File: src/rtl/status_array_arbiter_pkg.sv
// -----------------------------------------------------------------------------
// status_array_arbiter_pkg
// Shared widths, request layouts and FSM state encoding for the status array
// arbiter. These are the geometry parameters of the status array (row
// address width, row width, number of independently writable blocks per row).
// -----------------------------------------------------------------------------
package status_array_arbiter_pkg;

    localparam int ADDR_WIDTH = 4;
    localparam int ROW_WIDTH  = 8;
    localparam int NUM_BLOCKS = 4;

    typedef enum logic [0:0] {
        ST_WAIT_RDY = 1'b0,
        ST_RUN      = 1'b1
    } arb_state_e;

    // Update request as captured in its holding register.
    typedef struct packed {
        logic [ADDR_WIDTH-1:0] addr;
        logic [ROW_WIDTH-1:0]  data;
        logic [NUM_BLOCKS-1:0] wmask;
    } upd_req_t;

    localparam int UPD_REQ_W = $bits(upd_req_t);

    // Saturating increment for the 4-bit starvation counter.
    function automatic logic [3:0] sat_inc4(input logic [3:0] val);
        logic [3:0] res;
        if (val == 4'hF) begin
            res = val;
        end else begin
            res = val + 4'd1;
        end
        return res;
    endfunction

endpackage

File: src/rtl/status_req_holder.sv
// -----------------------------------------------------------------------------
// status_req_holder
// One-entry holding register for a request port. A load overrides an issue on
// the same edge, so a port can accept a new request while its held one is
// being issued.
// Ports:
//   clk, arst      clock, asynchronous active-high reset (empties the entry)
//   i_load         capture i_data (entry becomes full)
//   i_issue        held request leaves (entry becomes empty unless loaded)
//   i_data         request payload
//   o_full         entry holds a request
//   o_data         held payload
// -----------------------------------------------------------------------------
module status_req_holder #(
    parameter int WIDTH = 8
) (
    input  logic             clk,
    input  logic             arst,
    input  logic             i_load,
    input  logic             i_issue,
    input  logic [WIDTH-1:0] i_data,
    output logic             o_full,
    output logic [WIDTH-1:0] o_data
);

    logic             full_d, full_q;
    logic [WIDTH-1:0] data_d, data_q;

    // Next entry state: load wins over issue.
    always_comb begin
        full_d = full_q;
        data_d = data_q;
        if (i_load) begin
            full_d = 1'b1;
            data_d = i_data;
        end else if (i_issue) begin
            full_d = 1'b0;
        end else begin
            full_d = full_q;
        end
    end

    // Entry registers.
    always_ff @(posedge clk or posedge arst) begin
        if (arst) begin
            full_q <= 1'b0;
            data_q <= {WIDTH{1'b0}};
        end else begin
            full_q <= full_d;
            data_q <= data_d;
        end
    end

    assign o_full = full_q;
    assign o_data = data_q;

endmodule

File: src/rtl/status_array_arbiter.sv
// -----------------------------------------------------------------------------
// status_array_arbiter
// Arbitrates a lookup port and a status-update port onto a single status
// array request channel. Each port has a one-entry holding register; updates
// have priority so a lookup behind an update to the same row sees new data.
// Outputs to the array are registered and frozen while i_halt is high.
//
// Optional feature (macro STAT_ARB_FAIRNESS_EN): a 4-bit starvation counter
// counts update grants while a lookup waits; at STARVE_LIMIT the lookup wins
// the next issue. Without the macro, update priority is strict.
//
// Ports:
//   clk, arst                         clock, asynchronous active-high reset
//   i_halt                            pipeline stall (no accept, no issue)
//   i_lkp_valid/tag/addr, o_lkp_ready lookup request port
//   i_upd_valid/addr/data/wmask,
//   o_upd_ready                       update request port
//   i_sa_ready                        status array can take a request
//   o_sa_tag/addr/data/wen/wmask/valid registered request to status array
// -----------------------------------------------------------------------------
module status_array_arbiter
    import status_array_arbiter_pkg::*;
#(
    parameter int TAG_WIDTH    = 1,
    parameter int STARVE_LIMIT = 4
) (
    input  logic                  clk,
    input  logic                  arst,
    input  logic                  i_halt,
    input  logic                  i_lkp_valid,
    input  logic [TAG_WIDTH-1:0]  i_lkp_tag,
    input  logic [ADDR_WIDTH-1:0] i_lkp_addr,
    output logic                  o_lkp_ready,
    input  logic                  i_upd_valid,
    input  logic [ADDR_WIDTH-1:0] i_upd_addr,
    input  logic [ROW_WIDTH-1:0]  i_upd_data,
    input  logic [NUM_BLOCKS-1:0] i_upd_wmask,
    output logic                  o_upd_ready,
    input  logic                  i_sa_ready,
    output logic [TAG_WIDTH-1:0]  o_sa_tag,
    output logic [ADDR_WIDTH-1:0] o_sa_addr,
    output logic [ROW_WIDTH-1:0]  o_sa_data,
    output logic                  o_sa_wen,
    output logic [NUM_BLOCKS-1:0] o_sa_wmask,
    output logic                  o_sa_valid
);

    localparam int LKP_W = TAG_WIDTH + ADDR_WIDTH;

    arb_state_e state_d, state_q;

    logic                  run_s, issue_s, pick_upd_s, upd_issue_s, lkp_issue_s;
    logic                  lkp_full_s, upd_full_s, lkp_load_s, upd_load_s;
    logic [LKP_W-1:0]      lkp_held_s;
    upd_req_t              upd_in_s, upd_held_s;
    logic [UPD_REQ_W-1:0]  upd_held_raw_s;

    logic [TAG_WIDTH-1:0]  sa_tag_d, sa_tag_q;
    logic [ADDR_WIDTH-1:0] sa_addr_d, sa_addr_q;
    logic [ROW_WIDTH-1:0]  sa_data_d, sa_data_q;
    logic                  sa_wen_d, sa_wen_q;
    logic [NUM_BLOCKS-1:0] sa_wmask_d, sa_wmask_q;
    logic                  sa_valid_d, sa_valid_q;

    // Next state: wait for the array to report ready once, then run until reset.
    always_comb begin
        state_d = state_q;
        case (state_q)
            ST_WAIT_RDY: begin
                if (i_sa_ready) begin
                    state_d = ST_RUN;
                end else begin
                    state_d = ST_WAIT_RDY;
                end
            end
            ST_RUN:  state_d = ST_RUN;
            default: state_d = ST_WAIT_RDY;
        endcase
    end

    // State register.
    always_ff @(posedge clk or posedge arst) begin
        if (arst) begin
            state_q <= ST_WAIT_RDY;
        end else begin
            state_q <= state_d;
        end
    end

    assign run_s   = (state_q == ST_RUN);
    assign issue_s = run_s & ~i_halt & i_sa_ready & (lkp_full_s | upd_full_s);

`ifdef STAT_ARB_FAIRNESS_EN
    logic [3:0] starve_d, starve_q;
    logic       lkp_forced_s;

    assign lkp_forced_s = lkp_full_s & (starve_q >= 4'(STARVE_LIMIT));
    assign pick_upd_s   = upd_full_s & ~lkp_forced_s;

    // Starvation count: only meaningful while a lookup is actually waiting.
    always_comb begin
        starve_d = starve_q;
        if (lkp_issue_s || !lkp_full_s) begin
            starve_d = 4'd0;
        end else if (upd_issue_s) begin
            starve_d = sat_inc4(starve_q);
        end else begin
            starve_d = starve_q;
        end
    end

    // Starvation counter register.
    always_ff @(posedge clk or posedge arst) begin
        if (arst) begin
            starve_q <= 4'd0;
        end else begin
            starve_q <= starve_d;
        end
    end
`else
    logic [3:0] unused_starve_limit_s;

    assign unused_starve_limit_s = 4'(STARVE_LIMIT);
    assign pick_upd_s            = upd_full_s;
`endif

    assign upd_issue_s = issue_s & pick_upd_s;
    assign lkp_issue_s = issue_s & ~pick_upd_s;

    // A port is ready when empty or when its held request leaves this edge.
    assign o_lkp_ready = run_s & ~i_halt & (~lkp_full_s | lkp_issue_s);
    assign o_upd_ready = run_s & ~i_halt & (~upd_full_s | upd_issue_s);
    assign lkp_load_s  = i_lkp_valid & o_lkp_ready;
    assign upd_load_s  = i_upd_valid & o_upd_ready;

    assign upd_in_s   = '{addr: i_upd_addr, data: i_upd_data, wmask: i_upd_wmask};
    assign upd_held_s = upd_req_t'(upd_held_raw_s);

    status_req_holder #(.WIDTH(LKP_W)) u_lkp_holder (
        .clk     (clk),
        .arst    (arst),
        .i_load  (lkp_load_s),
        .i_issue (lkp_issue_s),
        .i_data  ({i_lkp_tag, i_lkp_addr}),
        .o_full  (lkp_full_s),
        .o_data  (lkp_held_s)
    );

    status_req_holder #(.WIDTH(UPD_REQ_W)) u_upd_holder (
        .clk     (clk),
        .arst    (arst),
        .i_load  (upd_load_s),
        .i_issue (upd_issue_s),
        .i_data  (upd_in_s),
        .o_full  (upd_full_s),
        .o_data  (upd_held_raw_s)
    );

    // Output channel: load the winner on issue, drop valid otherwise, freeze on halt.
    always_comb begin
        sa_tag_d   = sa_tag_q;
        sa_addr_d  = sa_addr_q;
        sa_data_d  = sa_data_q;
        sa_wen_d   = sa_wen_q;
        sa_wmask_d = sa_wmask_q;
        sa_valid_d = sa_valid_q;
        if (upd_issue_s) begin
            sa_valid_d = 1'b1;
            sa_wen_d   = 1'b1;
            sa_tag_d   = {TAG_WIDTH{1'b0}};
            sa_addr_d  = upd_held_s.addr;
            sa_data_d  = upd_held_s.data;
            sa_wmask_d = upd_held_s.wmask;
        end else if (lkp_issue_s) begin
            sa_valid_d = 1'b1;
            sa_wen_d   = 1'b0;
            sa_tag_d   = lkp_held_s[LKP_W-1:ADDR_WIDTH];
            sa_addr_d  = lkp_held_s[ADDR_WIDTH-1:0];
            sa_data_d  = {ROW_WIDTH{1'b0}};
            sa_wmask_d = {NUM_BLOCKS{1'b0}};
        end else if (!i_halt) begin
            sa_valid_d = 1'b0;
        end else begin
            sa_valid_d = sa_valid_q;
        end
    end

    // Output registers.
    always_ff @(posedge clk or posedge arst) begin
        if (arst) begin
            sa_tag_q   <= {TAG_WIDTH{1'b0}};
            sa_addr_q  <= {ADDR_WIDTH{1'b0}};
            sa_data_q  <= {ROW_WIDTH{1'b0}};
            sa_wen_q   <= 1'b0;
            sa_wmask_q <= {NUM_BLOCKS{1'b0}};
            sa_valid_q <= 1'b0;
        end else begin
            sa_tag_q   <= sa_tag_d;
            sa_addr_q  <= sa_addr_d;
            sa_data_q  <= sa_data_d;
            sa_wen_q   <= sa_wen_d;
            sa_wmask_q <= sa_wmask_d;
            sa_valid_q <= sa_valid_d;
        end
    end

    assign o_sa_tag   = sa_tag_q;
    assign o_sa_addr  = sa_addr_q;
    assign o_sa_data  = sa_data_q;
    assign o_sa_wen   = sa_wen_q;
    assign o_sa_wmask = sa_wmask_q;
    assign o_sa_valid = sa_valid_q;

endmodule
File: config.mk
export PLATFORM = ihp-sg13g2
export DESIGN_NAME = status_array_arbiter
export DESIGN_NICKNAME = d
export VERILOG_FILES = /design/src/rtl/status_array_arbiter_pkg.sv /design/src/rtl/status_req_holder.sv /design/src/rtl/status_array_arbiter.sv
export SDC_FILE = /design/constraint.sdc
export NUM_CORES = 1
export LEC_CHECK = 0
export BUFFER_PORTS_ARGS = -buffer_cell sg13g2_buf_4
export CORE_UTILIZATION = 54
export CTS_BUF_LIST = sg13g2_buf_4
export DETAILED_ROUTE_END_ITERATION = 8
export GPL_ROUTABILITY_DRIVEN = 0
export MAX_ROUTING_LAYER = Metal4
export PLACE_DENSITY_LB_ADDON = 0.25
export SYNTH_ARGS = -nofsm -noshare
export SYNTH_HDL_FRONTEND = slang
export SYNTH_HIERARCHICAL = 1
export SYNTH_SLANG_ARGS = --single-unit
export TNS_END_PERCENT = 20
File: constraint.sdc
create_clock -name clk -period 1.2 [get_ports clk]
set_input_delay 0.3 -clock clk [delete_from_list [all_inputs] [get_ports clk]]
set_output_delay 0.3 -clock clk [all_outputs]
set_load 0.01 [all_outputs]
-- Word-level counts from Yosys, hierarchy flattened
Cells that the tools add are included.
- register bits after elaboration: 43
- word-level logic and storage cells: 49
- input port bits: 27
- output and inout bits: 21
- multiplexer cells: 18
- bitwise gates (word level): 16
- equality and inequality tests: 1
- reductions and logical operators: 3
- operators by type and width (kind ; count):
    $mux 4 ; 4
    $mux 8 ; 2
    $mux 1 ; 11
    $and 1x1->1 ; 9
    $reduce_bool 2->1 ; 3
    $not 1->1 ; 4
    $ne 3x1->1 const B ; 1
    $or 1x1->1 ; 3
    $pmux 1 s2 ; 1

-- Logic depth before layout (Yosys ltp)
Gate-level depths: netlist of run 1.
- word-level depth: 9
- mapped depth: 6
- gate-level depth less buffers: 5

-- Hierarchy
The synthesis of run 1 kept the hierarchy.
- by module, submodules not included (module ; area an instance (µm²) ; cells each ; sequential area each (µm²) ; instances):
    status_array_arbiter ; 1694.6 ; 73 ; 979.8 ; 1
    status_req_holder at u_upd_holder ; 1250.1 ; 38 ; 832.8 ; 1
    status_req_holder at u_lkp_holder ; 408.2 ; 14 ; 293.9 ; 1

-- Worst setup path after synthesis of run 1
No wires, ideal clock.
- path kind: in2reg
- start: input i_halt
- end: register u_upd_holder.data_q[12], in the netlist u_upd_holder/o_data[12]
- setup slack: 0.080 ns
- stages: 6
- library setup time: 0.122 ns
- arrival time: 0.998 ns
- data required time: 1.078 ns
- path buffers: 2
- path through: nand2b_2 a21oi_1 and2_1 buf_16 buf_16 mux2_1
- cells in the longest elaborated chain, start to end: 8
- ends and longest elaborated chain (element ; line ; text):
    from (decl) ; status_array_arbiter.sv:29 ; input logic i_halt,
    $not 1->1 (*) ; status_array_arbiter.sv:91, status_array_arbiter.sv:132 ;
    $and 1x1->1 (*) ; status_array_arbiter.sv:91, status_array_arbiter.sv:132 ;
    $and 1x1->1 (2 in series) ; status_array_arbiter.sv:91 ; assign issue_s = run_s & ~i_halt & i_sa_ready & (lkp_full_s | upd_full_s);
    $and 1x1->1 ; status_array_arbiter.sv:127 ; assign upd_issue_s = issue_s & pick_upd_s;
    $or 1x1->1 ; status_array_arbiter.sv:132 ; assign o_upd_ready = run_s & ~i_halt & (~upd_full_s | upd_issue_s);
    $and 1x1->1 (*) ; status_array_arbiter.sv:132 ;
    named net o_upd_ready ; status_array_arbiter.sv:38 ; output logic o_upd_ready,
    $and 1x1->1 (*) ; status_array_arbiter.sv:134 ; assign upd_load_s = i_upd_valid & o_upd_ready;
    named net upd_load_s ; status_array_arbiter.sv:53 ; logic lkp_full_s, upd_full_s, lkp_load_s, upd_load_s;
    to (signal assigned) ; status_req_holder.sv:47 ; data_q <= {WIDTH{1'b0}};
    to (signal assigned) ; status_req_holder.sv:50 ; data_q <= data_d;
    to (decl) ; status_req_holder.sv:27 ; logic [WIDTH-1:0] data_d, data_q;
Mark *: on every way through the listed nets, which the timed path passes. The rest lies on a longest branch.
A chain may end at the register's enable or synchronous reset.

-- Worst setup path in the final report of run 1
- start: register u_upd_holder.full_q, in the netlist u_upd_holder/o_full
- end: output o_lkp_ready
- cells in the longest elaborated chain, start to end: 5
- elaborated cells on any way between the ends: 6
- those cells by class: 6 x bitwise
- ends and longest elaborated chain (element ; line ; text):
    from (decl) ; status_req_holder.sv:26 ; logic full_d, full_q;
    from (signal assigned) ; status_req_holder.sv:49 ; full_q <= full_d;
    $or 1x1->1 ; status_array_arbiter.sv:91 ;
    $and 1x1->1 ; status_array_arbiter.sv:91 ;
    $and 1x1->1 (*) ; status_array_arbiter.sv:128 ; assign lkp_issue_s = issue_s & ~pick_upd_s;
    $or 1x1->1 (*) ; status_array_arbiter.sv:131 ; assign o_lkp_ready = run_s & ~i_halt & (~lkp_full_s | lkp_issue_s);
    $and 1x1->1 (*) ; status_array_arbiter.sv:131 ;
    to (decl) ; status_array_arbiter.sv:33 ; output logic o_lkp_ready,
Every way passes the cells marked *; elsewhere a longest branch is shown, timed or not.

==> results of run 1 <==
how the worst max path moves through the flow:
stage / end / slack [ns] / depth (start not counted)
after floorplan: u_upd_holder/o_data[12] / 0.08 / 6
after global placement: u_upd_holder/o_data[3] / 0.03 / 6
after detailed placement: u_upd_holder/o_data[0] / 0.01 / 6
after CTS: o_lkp_ready / 0.11 / 3
after global routing: o_lkp_ready / 0.04 / 3
final: o_lkp_ready / 0.12 / 3
layout make-up:
cell class	instances	area share
Clock buffer	9	0.0310
Clock inverter	5	0.00646
Inverter	6	0.00775
Multi-Input combinational cell	70	0.252
Sequential cell	43	0.500
Timing Repair Buffer	63	0.203
logic make-up after synthesis:
group                  synth area share
buffers and inverters            0.0552
AOI/OAI and AO/OA                0.0168
DFF                               0.628
muxes                             0.237
and+or+nand+nor                  0.0628
flip-flops by register name, indices dropped and copies added (netlist names):
register	cells
o_sa_tag	1
o_sa_addr	4
o_sa_wmask	4
u_upd_holder/o_full	1
o_sa_valid	1
u_lkp_holder/o_data	5
o_sa_wen	1
o_sa_data	8
run_s	1
u_upd_holder/o_data	16
u_lkp_holder/o_full	1
cells in the final DEF, fill, tap and decap left out:
cell	Yosys	layout
a21o_1	3	3
a21oi_1	2	2
and2_1	15	15
buf_1	2	9
buf_2	0	4
buf_4	0	56
buf_8	2	3
dfrbpq_1	43	43
inv_1	6	11
mux2_1	35	35
mux2_2	8	8
nand2b_1	1	1
nand2b_2	1	1
nor2_1	1	1
nor2b_1	2	2
nor3_2	1	1
or2_1	1	1
per-stage QoR:
| step | setup WS, ns | instance area (um2) | hold slack, ns | power (mW) | utilization |
|---|---|---|---|---|---|
| global route | 0.0406 | 4210 | 0.240 | 4.97 | 0.712 |
| global placement | 0.0310 | 4060 | 0.301 | 4.15 | 0.686 |
| CTS | 0.109 | 4210 | 0.257 | 4.79 | 0.712 |
| finish | 0.120 | 4210 | 0.263 | 4.75 | 0.712 |
| detailed placement | 0.00978 | 4060 | 0.309 | 4.20 | 0.686 |
| floorplan | 0.0802 | 3350 | 0.293 | 3.61 | - |
routing by layer:
layer   vias up  routed length [um]  GRT usage
Metal4        0                  22          0
Metal1      599                   -          -
Metal2      467                2980      0.157
Metal5        -                   0          -
Metal3        4                2170     0.0916
power breakdown:
group / internal, mW / switching (mW) / total, mW
clock network: 0.288 / 0.311 / 0.599
registers: 2.71 / 0.213 / 2.93
logic: 0.833 / 0.388 / 1.22
total: 3.83 / 0.913 / 4.75
==> summary.txt, run 1 <==
Run status
  • Outcome: completed

Floorplan
  • Row count: 20
  • Core Region: 5910 um2
  • IO Count: 48
  • Die Wd: 114 um
  • Initial core utilization: 0.567
  • Die Ht: 114 um
  • Tapcell count: 0
  • Die area: 13000 um2

Global routing
  • First-pass GRT wire length: 7.98 mm
  • Initial antenna violation count: 0
  • Total grt overflow: 0
  • Gr usage total: 0.0836
  • Number of global-route vias before repair: 1205
  • Largest net degree at the start of global routing: 9

Setup path
  • Crit path cell chain: nand2b_1, a21oi_1, buf_4
  • CP startpoint: u_upd_holder/o_full
  • Crit path max fanout: 6
  • Crit-path max cell delay: 0.22 ns
  • FF-to-FF End: u_upd_holder/o_full
  • Crit-path slowest cell: dfrbpq_1
  • Crit path buf inv count: 1
  • Critical path arrival: 0.78 ns
  • CP top delay family: flip-flops
  • Setup slack, reg-to-reg: 0.20 ns
  • R2R Path Start: u_upd_holder/o_full
  • Worst Path Required: 0.90 ns
  • CP Class: flip-flop to output pin
  • CP endpoint kind: output pin
  • Cells on worst reg2reg path: 6
  • Startpoint types: flip-flop

Synthesis
  • Instance count of the mapped netlist: 125
  • Dominant synthesized flop cell: dfrbpq_1
  • Top cell type by total area after synthesis: dfrbpq_1
  • Share of the synthesized area in the top cell type: 0.628
  • Seq/Total Area, Yosys: 0.628
  • Yosys warns: 5
  • #FFs+latches synth: 43
  • Synthesized net count: 152
  • Avg Inst Size Synth: 26.8 um2
  • Ranking of synthesized cells by area: dfrbpq_1 63%, mux2_1 19%, mux2_2 4.8%
  • Most numerous cell in the Yosys netlist: dfrbpq_1
  • Mapped cell area: 3350 um2
  • Post-synth cell types: 16
  • Synth cell count leaders: 43 x dfrbpq_1, 35 x mux2_1, 15 x and2_1, 8 x mux2_2, 6 x inv_1

Timing
  • Unrepaired setup endpoints after global routing: no
  • Max-fanout violation count: 0
  • Fin crit share: 0.900
  • Final setup viols: 0
  • Max Fclk: 0.926 GHz
  • Setup TNS: 0 ns
  • Final clock skew: 0.00333 ns
  • Worst slew pin tran: 0.210 ns
  • Slew headroom: 0.916
  • Pins Over Slew Limit: 0
  • Final Hold Fails: 0
  • Post-route minimum period: 1.08 ns

Hold path
  • Hold Crit Endpoint: u_upd_holder/o_data[8]
  • Hold-critical path depth: 2
  • Tightest Hold Check Type: primary input to flip-flop
  • Hold Startpoint: i_upd_data[4]

Drt
  • Starting DRT DRC Count: 50
  • Routed via count: 1070
  • Post-DRT Antenna Nets: 0
  • First-pass iteration count of the detailed router: 4
  • DR WL/cell: 26.4 um
  • Via/cell ratio: 5.46
  • DRC violations left: 0
  • Final WL: 5.17 mm

CTS
  • Post-CTS setup buffer count: 0
  • Clock Sinks: 43
  • CTS max path bufs: 2
  • Post-CTS Hold Fix Bufs: 0
  • TritonCTS buffer count: 9
  • Clock Root Buffer: buf_4
  • Clock Latency Late Sink: 0.23 ns
  • Clock transition at the registers of the reported paths: 0.04 ns
  • Post_cts resized: 0
  • CTS tree: built
  • H-tree depth: 3

Power
  • Cell Pwr Density: 1130 nW/um2
  • Leak pwr: 140 nW
  • Highest ir drop seen on vdd: 7.78 mV

Final layout
  • Fillers: 263
  • Fin cells: 196
  • Fin nets: 220
  • Share of cells above drive strength 1: 0.372
  • Multi-input logic area: 1060 um2
  • Area delta synth->final: 25.6%
  • Reg area: 2110 um2
  • # diodes: 0

Placed design
  • Half-perimeter wire length after placement: 4.25 mm
  • Port bufs: 47
  • Placed instance count: 182

Flow run
  • Max cap viols: 0
Note: power is estimated with default switching activity, not from simulation.
==> run 2, diff against run 1 <==
Settings changed: RECOVER_POWER set to 25.
==> summary.txt, run 2 (synthesized netlist as in run 1, its figures left out) <==
Global routing
  • Total grt overflow: 0
  • Largest net degree at the start of global routing: 9
  • Gr usage total: 0.0836
  • First-pass GRT wire length: 7.98 mm
  • Number of global-route vias before repair: 1205
  • Initial antenna violation count: 0

Timing
  • Max Fclk: 0.926 GHz
  • Pins Over Slew Limit: 0
  • Fin crit share: 0.900
  • Slew headroom: 0.916
  • Max-fanout violation count: 0
  • Final Hold Fails: 0
  • Post-route minimum period: 1.08 ns
  • Final clock skew: 0.00333 ns
  • Final setup viols: 0
  • Unrepaired setup endpoints after global routing: no
  • Worst hold slack: 0.263 ns
  • Setup TNS: 0 ns
  • Worst slew pin tran: 0.210 ns

Final layout
  • Fillers: 264
  • # diodes: 0
  • Max FFs per register: 16
  • Post-layout util: 0.711
  • Share of cells above drive strength 1: 0.367
  • Most common cell after layout, fill and taps aside: buf_4
  • Fin nets: 220
  • Most frequent cells in the layout: 55 x buf_4, 43 x dfrbpq_1, 35 x mux2_1
  • Area delta synth->final: 25.4%

Hold path
  • Hold Startpoint: i_upd_data[4]
  • Tightest Hold Check Type: primary input to flip-flop

CTS
  • Post_cts resized: 0
  • Post-CTS Hold Fix Bufs: 0
  • CTS tree: built
  • Clock Sinks: 43
  • Clock Latency Late Sink: 0.23 ns
  • TritonCTS buffer count: 9
  • Clock transition at the registers of the reported paths: 0.04 ns
  • Post-CTS setup buffer count: 0
  • CTS max path bufs: 2
  • H-tree depth: 3
  • Clock Root Buffer: buf_4

Drt
  • Post-DRT Antenna Nets: 0
  • DRC violations left: 0
  • Starting DRT DRC Count: 50
  • First-pass iteration count of the detailed router: 4
  • DR WL/cell: 26.4 um
  • Routed via count: 1070
  • Via/cell ratio: 5.46
  • Final WL: 5.17 mm

Flow run
  • Max cap viols: 0

Floorplan
  • Initial core utilization: 0.567
  • Core Region: 5910 um2
  • Die area: 13000 um2
  • Row count: 20
  • Tapcell count: 0
  • IO Count: 48
  • Die Wd: 114 um
  • Die Ht: 114 um

Power
  • Leak pwr: 141 nW
  • Int Pwr: 3.83 mW
  • Sw Share: 0.192
  • Highest ir drop seen on vdd: 7.78 mV
  • Combinational Power Share: 0.257
  • Cell Pwr Density: 1130 nW/um2
  • Total power: 4.75 mW
  • Seq pwr share: 0.617
  • Clock power frac: 0.126
  • P_sw: 0.913 mW

Placed design
  • Port bufs: 47
  • Half-perimeter wire length after placement: 4.25 mm

Setup path
  • Critical path arrival: 0.78 ns
  • R2R Path Start: u_upd_holder/o_full
  • CP endpoint kind: output pin
  • CP startpoint: u_upd_holder/o_full
  • Worst Path Required: 0.90 ns
  • CP Class: flip-flop to output pin
  • Startpoint types: flip-flop
  • Crit path max fanout: 6

Run status
  • Outcome: completed
run 2: area by class of cell:
type / instances / area [um2] / area share
clock inverter: 5 / 27.2 / 0.00647
clock buffer: 9 / 131 / 0.0311
timing repair buffer: 63 / 847 / 0.201
multi-input combinational: 70 / 1060 / 0.252
inverter: 6 / 32.7 / 0.00777
sequential: 43 / 2110 / 0.501
run 2: path summary, 6_finish.rpt:
check | endpoint | slack (ns) | depth (start not counted)
setup / recovery | o_lkp_ready | 0.12 | 3
hold reg to reg | u_upd_holder/o_data[4] | 0.32 | 1
setup reg to reg | u_upd_holder/o_full | 0.20 | 6
max in group asynchronous | o_sa_data[1] | 0.55 | 3
min in group asynchronous | u_upd_holder/o_data[13] | 0.32 | 2
hold / removal | u_upd_holder/o_data[8] | 0.26 | 2
run 2: worst max-delay path, stage by stage (launching register included):
cell and delay (ns):
dfrbpq_1 0.22, nand2b_1 0.10, a21oi_1 0.11, buf_4 0.13
run 2: through the flow:
step / worst slack [ns] / cells / instance area (um2)
floorplan: 0.0802 / 125 / 3350
global placement: 0.0310 / 182 / 4060
detailed placement: 0.00978 / 182 / 4060
CTS: 0.109 / 196 / 4210
global route: 0.0406 / 196 / 4210
finish: 0.120 / 196 / 4210
run 2: power by group through the flow:
stage                     Sequential [mW]  Combinational, mW  Clock [mW]
after global placement               2.94               1.21           0
final                                2.93               1.22       0.599
after floorplan                      2.94              0.671           0
after CTS                            2.94               1.24       0.612
after detailed placement             2.96               1.24           0
after global routing                 2.98               1.33       0.663
run 2: layer usage:
metal,vias to the layer above,wire length (um),track usage
Metal3,4,2170,0.0916
Metal2,467,2980,0.157
Metal4,0,22,0
Metal1,599,-,-
Metal5,-,0,-
==> run 3, diff against run 2 <==
Settings changed: CORE_UTILIZATION 54 to 53, CTS_BUF_LIST sg13g2_buf_4 to unset, CTS_CLUSTER_DIAMETER set to 30.
==> summary.txt, run 3 (synthesized netlist as in run 1, its figures left out) <==
Placed design
  • Port bufs: 47
  • Placed instance count: 183
  • Half-perimeter wire length after placement: 4.36 mm
  • Placement Cell Area: 4060 um2

Drt
  • DR WL/cell: 27.0 um
  • Routed via count: 1070
  • Final WL: 5.33 mm
  • DRC violations left: 0
  • Starting DRT DRC Count: 48
  • Via/cell ratio: 5.43
  • Post-DRT Antenna Nets: 0
  • First-pass iteration count of the detailed router: 4

Power
  • Total power: 4.74 mW
  • Leak pwr: 144 nW
  • Cell Pwr Density: 1130 nW/um2
  • Highest ir drop seen on vdd: 9.15 mV

Floorplan
  • Initial core utilization: 0.560
  • Core Region: 5990 um2
  • Die area: 13100 um2
  • Die Wd: 115 um
  • Die Ht: 115 um
  • Tapcell count: 0
  • Row count: 20
  • IO Count: 48

Timing
  • Slew headroom: 0.915
  • Pins Over Slew Limit: 0
  • Worst hold slack: 0.271 ns
  • Post-route minimum period: 1.11 ns
  • Final setup viols: 0
  • Worst slew pin tran: 0.213 ns
  • Final clock skew: 0.00335 ns
  • Max-fanout violation count: 0
  • Unrepaired setup endpoints after global routing: no
  • Final Hold Fails: 0
  • Max Fclk: 0.901 GHz
  • Setup TNS: 0 ns
  • Fin crit share: 0.925

Global routing
  • Total grt overflow: 0
  • GRT busiest layer: Metal2
  • Gr usage total: 0.0827
  • GR Metal4 Demand/Resource: 0
  • First-pass GRT wire length: 8.26 mm
  • Metal2 Resource Use GR: 0.151
  • Initial antenna violation count: 0
  • Largest net degree at the start of global routing: 9
  • Number of global-route vias before repair: 1240
  • Metal3 GRT Util: 0.0940

Final layout
  • Post-route cell area: 4200 um2
  • Area delta synth->final: 25.3%
  • Most common cell after layout, fill and taps aside: buf_4
  • Fillers: 268
  • Max FFs per register: 16
  • Share of cells above drive strength 1: 0.355
  • Most frequent cells in the layout: 56 x buf_4, 42 x dfrbpq_1, 35 x mux2_1
  • # diodes: 0
  • Fin nets: 221
  • Fin cells: 197

CTS
  • Post-CTS Hold Fix Bufs: 0
  • Clock Latency Late Sink: 0.22 ns
  • Clock transition at the registers of the reported paths: 0.04 ns
  • CTS tree: built
  • Clock Root Buffer: buf_4
  • TritonCTS buffer count: 9
  • H-tree depth: 3
  • Clock Sinks: 43
  • CTS max path bufs: 2

Setup path
  • CP startpoint: u_upd_holder/o_full
  • Startpoint types: flip-flop
  • R2R Path Start: run_s
  • CP Class: flip-flop to output pin
  • Crit path max fanout: 7
  • Worst Path Required: 0.90 ns
  • CP endpoint kind: output pin
  • Critical path arrival: 0.81 ns

Hold path
  • Tightest Hold Check Type: primary input to flip-flop
  • Hold Startpoint: i_lkp_addr[1]

Flow run
  • Max cap viols: 0

Run status
  • Outcome: completed
==> run 3: cell count changes in the layout (fill, tap and decap cells not counted), sizes merged <==
cell and change:
buf +1
==> run 3: timing repair <==
item,4_1_cts,5_1_grt
hold endpoints to repair,0,0
setup endpoints to repair,0,1
resized for setup,0,1
setup buffers,0,0
==> run 3: power breakdown <==
group	internal, mW	total [mW]	switching (mW)
registers	2.72	2.93	0.213
logic	0.825	1.22	0.393
clock network	0.288	0.590	0.302
==> run 3: area by class of cell <==
| type | count | area, um2 | area share |
|---|---|---|---|
| flip-flops and latches | 43 | 2110 | 0.502 |
| multi-input cells | 70 | 1060 | 0.253 |
| repair buffers | 64 | 840 | 0.200 |
| clock buffers | 9 | 131 | 0.0311 |
| inverters | 6 | 32.7 | 0.00778 |
| clock inverters | 5 | 27.2 | 0.00648 |
==> run 3: critical path, stage by stage (launching register included) <==
cell      delay [ns]
dfrbpq_2        0.22
nand2b_1        0.10
a21oi_1         0.10
buf_1           0.09
buf_4           0.09
==> run 3: path summary, 6_finish.rpt <==
kind,to,slack (ns),cells past startpoint
worst max-delay path,o_lkp_ready,0.09,4
worst min-delay path,u_lkp_holder/o_data[1],0.27,2
worst max register to register,u_upd_holder/o_data[10],0.23,5
worst min register to register,u_upd_holder/o_data[5],0.32,1
max in group asynchronous,u_upd_holder/o_data[5],0.49,3
min in group asynchronous,u_upd_holder/o_data[12],0.43,2
==> run 3: per-stage QoR <==
| stage | setup WS, ns | utilization |
|---|---|---|
| 2_1_floorplan | 0.0802 | - |
| 3_3_place_gp | 0.0350 | 0.677 |
| 3_5_place_dp | 0.0115 | 0.677 |
| 4_1_cts | 0.0421 | 0.704 |
| 5_1_grt | 0.0176 | 0.702 |
| 6_report | 0.0902 | 0.702 |
==> run 3: per-layer routing <==
| layer | vias to the layer above | part of all wire | routed length [um] |
|---|---|---|---|
| Metal2 | 462 | 0.55 | 2920 |
| Metal3 | 6 | 0.45 | 2370 |
| Metal1 | 602 | - | - |
| Metal4 | 0 | 0.0064 | 34 |
| Metal5 | - | 0 | 0 |
